$ cat src/rtl/alu_pkg.sv
// Shared definitions for iter_alu: operation encoding, FSM state type, default width.
package alu_pkg;

  localparam int ALU_DEFAULT_W = 8;

  localparam logic [2:0] OP_ADD = 3'b000;
  localparam logic [2:0] OP_SUB = 3'b001;
  localparam logic [2:0] OP_AND = 3'b010;
  localparam logic [2:0] OP_OR  = 3'b011;
  localparam logic [2:0] OP_XOR = 3'b100;
  localparam logic [2:0] OP_SHL = 3'b101;
  localparam logic [2:0] OP_SHR = 3'b110;
  localparam logic [2:0] OP_MUL = 3'b111;

  typedef enum logic [1:0] {
    IDLE = 2'd0,
    BUSY = 2'd1,
    DONE = 2'd2
  } state_t;

endpackage

$ cat src/rtl/iter_mul.sv
// Shift-add unsigned multiplier: one partial product per cycle, the first taken at start.
// done is high for one cycle, W-1 cycles after start, with the full 2W-bit product on product.
module iter_mul #(
  parameter int W = 8
) (
  input  logic           clk,
  input  logic           reset,
  input  logic           start,
  input  logic [W-1:0]   a,
  input  logic [W-1:0]   b,
  output logic           done,
  output logic [2*W-1:0] product
);

  localparam int CW = $clog2(W + 1);

  logic           busy;
  logic [2*W-1:0] acc;
  logic [2*W-1:0] mcand;
  logic [W-1:0]   mplier;
  logic [CW-1:0]  cnt;

  assign done    = busy && (cnt == '0);
  assign product = acc;

  always_ff @(posedge clk) begin
    if (reset) begin
      busy   <= 1'b0;
      acc    <= '0;
      mcand  <= '0;
      mplier <= '0;
      cnt    <= '0;
    end else if (start) begin
      // Bit 0 is folded into the load so the product lands one cycle earlier.
      busy   <= 1'b1;
      acc    <= b[0] ? {{W{1'b0}}, a} : '0;
      mcand  <= {{W{1'b0}}, a} << 1;
      mplier <= b >> 1;
      cnt    <= CW'(W - 1);
    end else if (busy) begin
      if (cnt != '0) begin
        acc    <= acc + (mplier[0] ? mcand : '0);
        mcand  <= mcand << 1;
        mplier <= mplier >> 1;
        cnt    <= cnt - CW'(1);
      end else begin
        busy <= 1'b0;
      end
    end
  end

endmodule

$ cat src/rtl/iter_alu.sv
// Single-issue ALU with valid/ready handshakes; simple ops finish in 1 cycle.
// ITER_ALU_MULT_EN adds an iterative MUL (W+1 cycles); without it MUL returns 0 in 1 cycle.
module iter_alu
  import alu_pkg::*;
#(
  parameter int W = ALU_DEFAULT_W
) (
  input  logic         Clk,
  input  logic         Reset,
  input  logic         InValid,
  output logic         InReady,
  input  logic [W-1:0] InputA,
  input  logic [W-1:0] InputB,
  input  logic [2:0]   OP,
  output logic         OutValid,
  input  logic         OutReady,
  output logic [W-1:0] Out,
  output logic         Zero,
  output logic         LT,
  output logic         Carry
);

  localparam int SW = $clog2(W);

  state_t         state;
  logic           accept;
  logic [W-1:0]   res;
  logic           res_c;
  logic [W:0]     shl_w;
  logic [W:0]     shr_w;
  logic [SW-1:0]  sh;
  logic           mul_done;
  logic [2*W-1:0] prod;
  logic           lt_pend;

  assign InReady = (state == IDLE) && !Reset;
  assign accept  = InValid && InReady;
  assign sh      = InputB[SW-1:0];

`ifdef ITER_ALU_MULT_EN
  localparam bit MUL_EN = 1'b1;
  logic mul_start;
  assign mul_start = accept && (OP == OP_MUL);

  iter_mul #(.W(W)) u_mul (
    .clk     (Clk),
    .reset   (Reset),
    .start   (mul_start),
    .a       (InputA),
    .b       (InputB),
    .done    (mul_done),
    .product (prod)
  );
`else
  localparam bit MUL_EN = 1'b0;
  assign mul_done = 1'b0;
  assign prod     = '0;
`endif

  // The extra bit of each shift window catches the last bit shifted out.
  always_comb begin
    res   = '0;
    res_c = 1'b0;
    shl_w = {1'b0, InputA} << sh;
    shr_w = {InputA, 1'b0} >> sh;
    case (OP)
      OP_ADD:  {res_c, res} = {1'b0, InputA} + {1'b0, InputB};
      OP_SUB:  begin
        res   = InputA - InputB;
        res_c = InputA < InputB;
      end
      OP_AND:  res = InputA & InputB;
      OP_OR:   res = InputA | InputB;
      OP_XOR:  res = InputA ^ InputB;
      OP_SHL:  {res_c, res} = shl_w;
      OP_SHR:  {res, res_c} = shr_w;
      default: res = '0;
    endcase
  end

  always_ff @(posedge Clk) begin
    if (Reset) begin
      state    <= IDLE;
      OutValid <= 1'b0;
      Out      <= '0;
      Zero     <= 1'b0;
      LT       <= 1'b0;
      Carry    <= 1'b0;
      lt_pend  <= 1'b0;
    end else begin
      case (state)
        IDLE: if (accept) begin
          if (MUL_EN && (OP == OP_MUL)) begin
            state   <= BUSY;
            lt_pend <= InputA < InputB;
          end else begin
            state    <= DONE;
            OutValid <= 1'b1;
            Out      <= res;
            Zero     <= (res == '0);
            LT       <= InputA < InputB;
            Carry    <= res_c;
          end
        end
        BUSY: if (mul_done) begin
          state    <= DONE;
          OutValid <= 1'b1;
          Out      <= prod[W-1:0];
          Zero     <= (prod[W-1:0] == '0);
          LT       <= lt_pend;
          Carry    <= |prod[2*W-1:W];
        end
        DONE: if (OutReady) begin
          state    <= IDLE;
          OutValid <= 1'b0;
        end
        default: state <= IDLE;
      endcase
    end
  end

endmodule

$ cat config.mk
export PLATFORM = ihp-sg13g2
export DESIGN_NAME = iter_alu
export DESIGN_NICKNAME = d
export VERILOG_FILES = /design/src/rtl/alu_pkg.sv /design/src/rtl/iter_mul.sv /design/src/rtl/iter_alu.sv
export SDC_FILE = /design/constraint.sdc
export NUM_CORES = 1
export LEC_CHECK = 0
export BUFFER_PORTS_ARGS = -buffer_cell sg13g2_buf_2
export CELL_PAD_IN_SITES_DETAIL_PLACEMENT = 1
export CELL_PAD_IN_SITES_GLOBAL_PLACEMENT = 1
export CORE_AREA = 20 20 121 124
export DETAILED_ROUTE_END_ITERATION = 8
export DIE_AREA = 0 0 141 144
export GPL_ROUTABILITY_DRIVEN = 0
export PLACE_DENSITY = 0.76
export SKIP_CTS_REPAIR_TIMING = 1
export SYNTH_ARGS = -nofsm -noshare
export SYNTH_HDL_FRONTEND = slang
export SYNTH_SLANG_ARGS = --single-unit
export TNS_END_PERCENT = 50
$ cat constraint.sdc
create_clock -name Clk -period 1.3 [get_ports Clk]
set_input_delay 0 -clock Clk [delete_from_list [all_inputs] [get_ports Clk]]
set_output_delay 0 -clock Clk [all_outputs]
set_load 0.02 [all_outputs]
* Word level (Yosys, flattened, before mapping)
Index checks and enable logic that the tools add are counted.
** Operators by class
- Bitwise operators :: 4
- Multiply operators :: 0
- Magnitude comparators :: 1
- Equal/unequal tests :: 10
- Shifts and indexed selects :: 2
- Muxes and demuxes :: 8
- Divide/modulo/power cells :: 0
- $add $sub $neg :: 2
- Reductions and logical operators :: 10
** Operators by type and width (number)
- $pmux W8 S7 :: 1
- $add A8 B8 Y9 :: 1
- $eq A3 B3 Y1 const B :: 3
- $shl A8 B3 Y9 :: 1
- $shr A9 B3 Y9 :: 1
- $and A8 B8 Y8 :: 1
- $logic_not A8 Y1 :: 1
- $lt A8 B8 Y1 :: 1
- $or A8 B8 Y8 :: 1
- $sub A8 B8 Y8 :: 1
- $xor A8 B8 Y8 :: 1
- $eq A3 B2 Y1 const B :: 2
- $pmux W2 S3 :: 1
- $reduce_and A3 Y1 :: 2
- $mux W2 :: 2
- $ne A2 B2 Y1 const B :: 2
- $pmux W1 S4 :: 1
- $eq A3 B1 Y1 const B :: 1
- $logic_not A3 Y1 :: 1
- $eq A2 B1 Y1 const B :: 1
- $eq A2 B2 Y1 const B :: 1
- $logic_and A1 B1 Y1 :: 2
- $logic_not A2 Y1 :: 1
- $mux W1 :: 2
- 5 further kinds :: 5
** Storage, ports and cells
- Input bits :: 23
- RAM bits :: 0
- Register bits :: 14
- Logic and storage cells :: 43
- Bits in latches :: 0
- Bits in read-only memories :: 0
- Memories kept :: 0
- Output and inout bits :: 13

* Logic depth before layout (Yosys ltp)
- Word-level depth :: 5
- Depth in mapped cells :: 10
- Depth with buffers taken out :: 8

* Worst setup path after synthesis
OpenSTA, ideal clock, no wires.
- Path type :: register to register
- Start :: reg, netlist name OutValid
- End :: reg Zero
- Cell stages (with the launch flop) :: 9
- Setup time :: 0.129 ns
- Slack :: -0.156 ns
- Path buffers :: 0
- Data arrival time :: 1.327 ns
- Data required time :: 1.171 ns
- Clock period less this slack :: 1.456 ns
- Cell sequence :: dfrbpq_1 -> nor2_1 -> nand2_1 -> a21oi_1 -> nand2_1 -> or4_1 -> nor4_1 -> nand4_1 -> o21ai_1
** RTL lines
- to (signal assigned) :: RTL line iter_alu.sv:100 : Zero <= (res == '0);
- to (signal assigned) :: RTL line iter_alu.sv:109 : Zero <= (prod[W-1:0] == '0);
- to (decl) :: RTL line iter_alu.sv:18 : output logic Zero,

* Worst setup path after layout
- Start :: in InputB[0]
- End :: reg Zero
** Between the ends
- Word-level cells in the longest chain between the ends :: 3
- Elaborated cells between the ends (all ways) :: 9
- Those cells by class :: 2 x add/sub; 2 x shift; 1 x mux; 3 x bitwise; 1 x reduce/logical
** Ends and longest elaborated chain
- from (decl) :: RTL line iter_alu.sv:13 : input logic [W-1:0] InputB,
- $sub A8 B8 Y8 (tied with other cells) :: RTL line iter_alu.sv:69 : res = InputA - InputB;
- $pmux W8 S7 * :: RTL line iter_alu.sv:66 : case (OP)
- $logic_not A8 Y1 * :: RTL line iter_alu.sv:100
Every way passes the cells marked *; elsewhere a longest branch is shown, timed or not.
A chain may end at the register's enable or synchronous reset.

==> metrics.txt <==
run status finished with violations; failing checks setup timing; crit path time final roughly 1.4 ns; Slew Limit Fails 0; r2r startpoint OutValid; routed via count 3183; Crit-path slowest cell a221oi_1; Hold Path Class in2reg; top cell type by total area after synthesis dfrbpq_1; final core utilization between 50 and 60%; num tapcells 0; Inserted Diodes 0; routed vias/inst about 6.3; WL per Instance 27.1 µm; Routed Metal4 length ~800 µm; most common cell after layout, fill and taps aside buf_1; WP buf/inv 3; pre-CTS WS -0.438 ns; sequential fraction of the synthesis area 14.8%; Synth Register Bits 12; sequential fraction of design power 39.3%; hold depth 2; port bufs 35; area delta synth->final 40.1%; Data arrival, critical path 1.43 ns; R2R Setup Slk 0.06 ns; Logic pwr share between 40% and 50%; DIE WIDTH 141 µm; max-fanout violation count 0; Int Power 0.944 mW; Skew-Pair Late Insertion Delay around 0.17 ns; 1st-pass router iterations 5; global-route wire length before repair 19900 µm; R2R Path End Zero; Synth top area share roughly 15%; maximum vdd ir drop 3.00 mV; Mapped Area 3980 µm²; Total Die Area 20300 µm²; Cell Pwr Density about 250 nW/µm²; Max-cap violations 0; synthesized area per cell 12.0 µm²; Post-Route WL approximately 14000 µm; final setup vio count 3; Metal2 wire length 7460 µm; min-delay src Reset; Final Hold Viols 0; Critical Path Start Type input pin; initial core utilization 40.2%; cells after synthesis 331; cell family with most CP delay simple AND/OR/NAND/NOR gates; H-tree depth 1; io pins 36; crit path capture type register; Sw Share around a third; Max Fclk 0.720 GHz; R2R cell count 8; Rel. slew slack 83.7%; Detail Placement HPWL between 10000 and 15000 µm; First DRT Iteration DRCs between 200 and 300; number of warnings issued by yosys 1; Max Root-Sink Buffers 2; top_reg_cell synth dfrbpq_1; Routed Antenna Nets 0; P_sw 0.444 mW; nets@finish 529; most frequent cells in the layout buf_1, buf_2, nand2_1; largest net degree at the start of global routing 9; top fanout value on the critical path 4; DR WL Metal3 5400 µm; fin crit share 107%; RSZ-0062 raised after global routing true; Post-route DRC 0; clk root buf buf_4; Req. time, crit path about 1.3 ns; Clock power frac 11.1%; Worst Hold Path EP OutValid; synth top area cells dfrbpq_1, nand2_1, mux2_1; clock sink count 12; antenna violations before repair 0; TritonCTS clock tree built; Total GRT Usage 8.31%; core area 9910 µm²; Remaining Overflow, GRT 0; layout cell share with drive strength beyond 1 17.3%; Chip Height between 100 and 150 µm; crit-path cells buf_16, buf_16, nand3_1, a221oi_1, nor3_2, a221oi_1, nand4_1, buf_4, nor4_2, nand4_1, o21ai_1; std cell rows 26; CP Class in2reg; largest incremental delay on the critical path 0.27 ns; slew at the pin closest to its max-slew limit 0.409 ns; worst clock skew 0.00147 ns; cts bufs inserted 3; Synth cell types 33; vias in the first global route 3032; Lkg Pwr 237 nW; Clk pin slew, worst setup/hold paths roughly 0.040 ns; worst setup margin -0.0898 ns
==> per-layer routing <==
layer   up-vias  GRT usage (%)  share of wire, %
Metal1     1559              -                 -
Metal2     1499           22.6                55
Metal3      123           11.6                39
Metal4        2          0.313               5.9
Metal5        -              0             0.088
==> stage by stage <==
stage | cell area, µm² | setup TNS [ns] | power [mW] | cells | hold WS [ns]
final | 5580 | -0.146 | 1.39 | 504 | 0.0250
after detailed placement | 5250 | -1.70 | 1.17 | 493 | 0.194
after CTS | 5290 | -0.503 | 1.33 | 496 | 0.0289
after global placement | 5250 | -1.10 | 1.14 | 493 | 0.178
after global routing | 5580 | -0.481 | 1.46 | 504 | 0.0397
after floorplan | 4070 | 0 | 0.911 | 342 | 0.0404
==> state kept, by name (all words and copies together) (netlist names) <==
name	count
Out	8
Carry	1
LT	1
OutValid	1
Zero	1
==> final cells by class <==
| type | instances | area (µm²) |
|---|---|---|
| repair buffers | 183 | 1650 |
| tie cells | 12 | 87.1 |
| inverters | 11 | 59.9 |
| clock buffers | 3 | 43.5 |
| multi-input cells | 283 | 3150 |
| fillers | 795 | 4330 |
| flip-flops and latches | 12 | 588 |
==> how the worst max path moves through the flow <==
stage	cells past startpoint	slack, ns	endpoint	startpoint
after floorplan	8	0.006	Zero	OutValid
after global placement	10	-0.40	Zero	InputB[0]
after detailed placement	10	-0.44	Zero	InputB[0]
after CTS	10	-0.26	Zero	InputB[0]
after global routing	11	-0.16	Zero	InputA[0]
final	11	-0.09	Zero	InputB[0]
==> cell usage after synthesis, types with 4 or more instances <==
cell and count:
nand2b_1 21, nand4_1 9, buf_2 10, nand2_1 41
nand3b_1 6, or2_1 9, buf_1 12, mux4_1 7
nor4_1 9, o21ai_1 24, nor3_1 9, a22oi_1 8
a21oi_1 26, a221oi_1 15, and2_1 8, nor2_1 23
nor2b_1 16, xor2_1 4, dfrbpq_1 12, mux2_1 16
a21o_1 7, nand3_1 13, inv_1 11
==> power groups by stage <==
stage	Sequential, mW	Combinational (mW)	Clock, mW
after floorplan	0.568	0.343	0
after global placement	0.551	0.592	0
after detailed placement	0.552	0.621	0
after CTS	0.546	0.623	0.159
after global routing	0.548	0.744	0.172
final	0.546	0.688	0.154
==> logic make-up (layout without fill, tap and decap cells) <==
family          after synthesis  in the layout  synth area share [%]
mux                          23             23                  14.0
xor+xnor                      6              6                  2.19
compound gates               80             80                  21.3
flops                        12             12                  14.8
simple gates                174            174                  39.3
other cells                   1             12                 0.182
buf+inv                      35            197                  8.25
No activity file was read; power rests on OpenSTA's default activity.
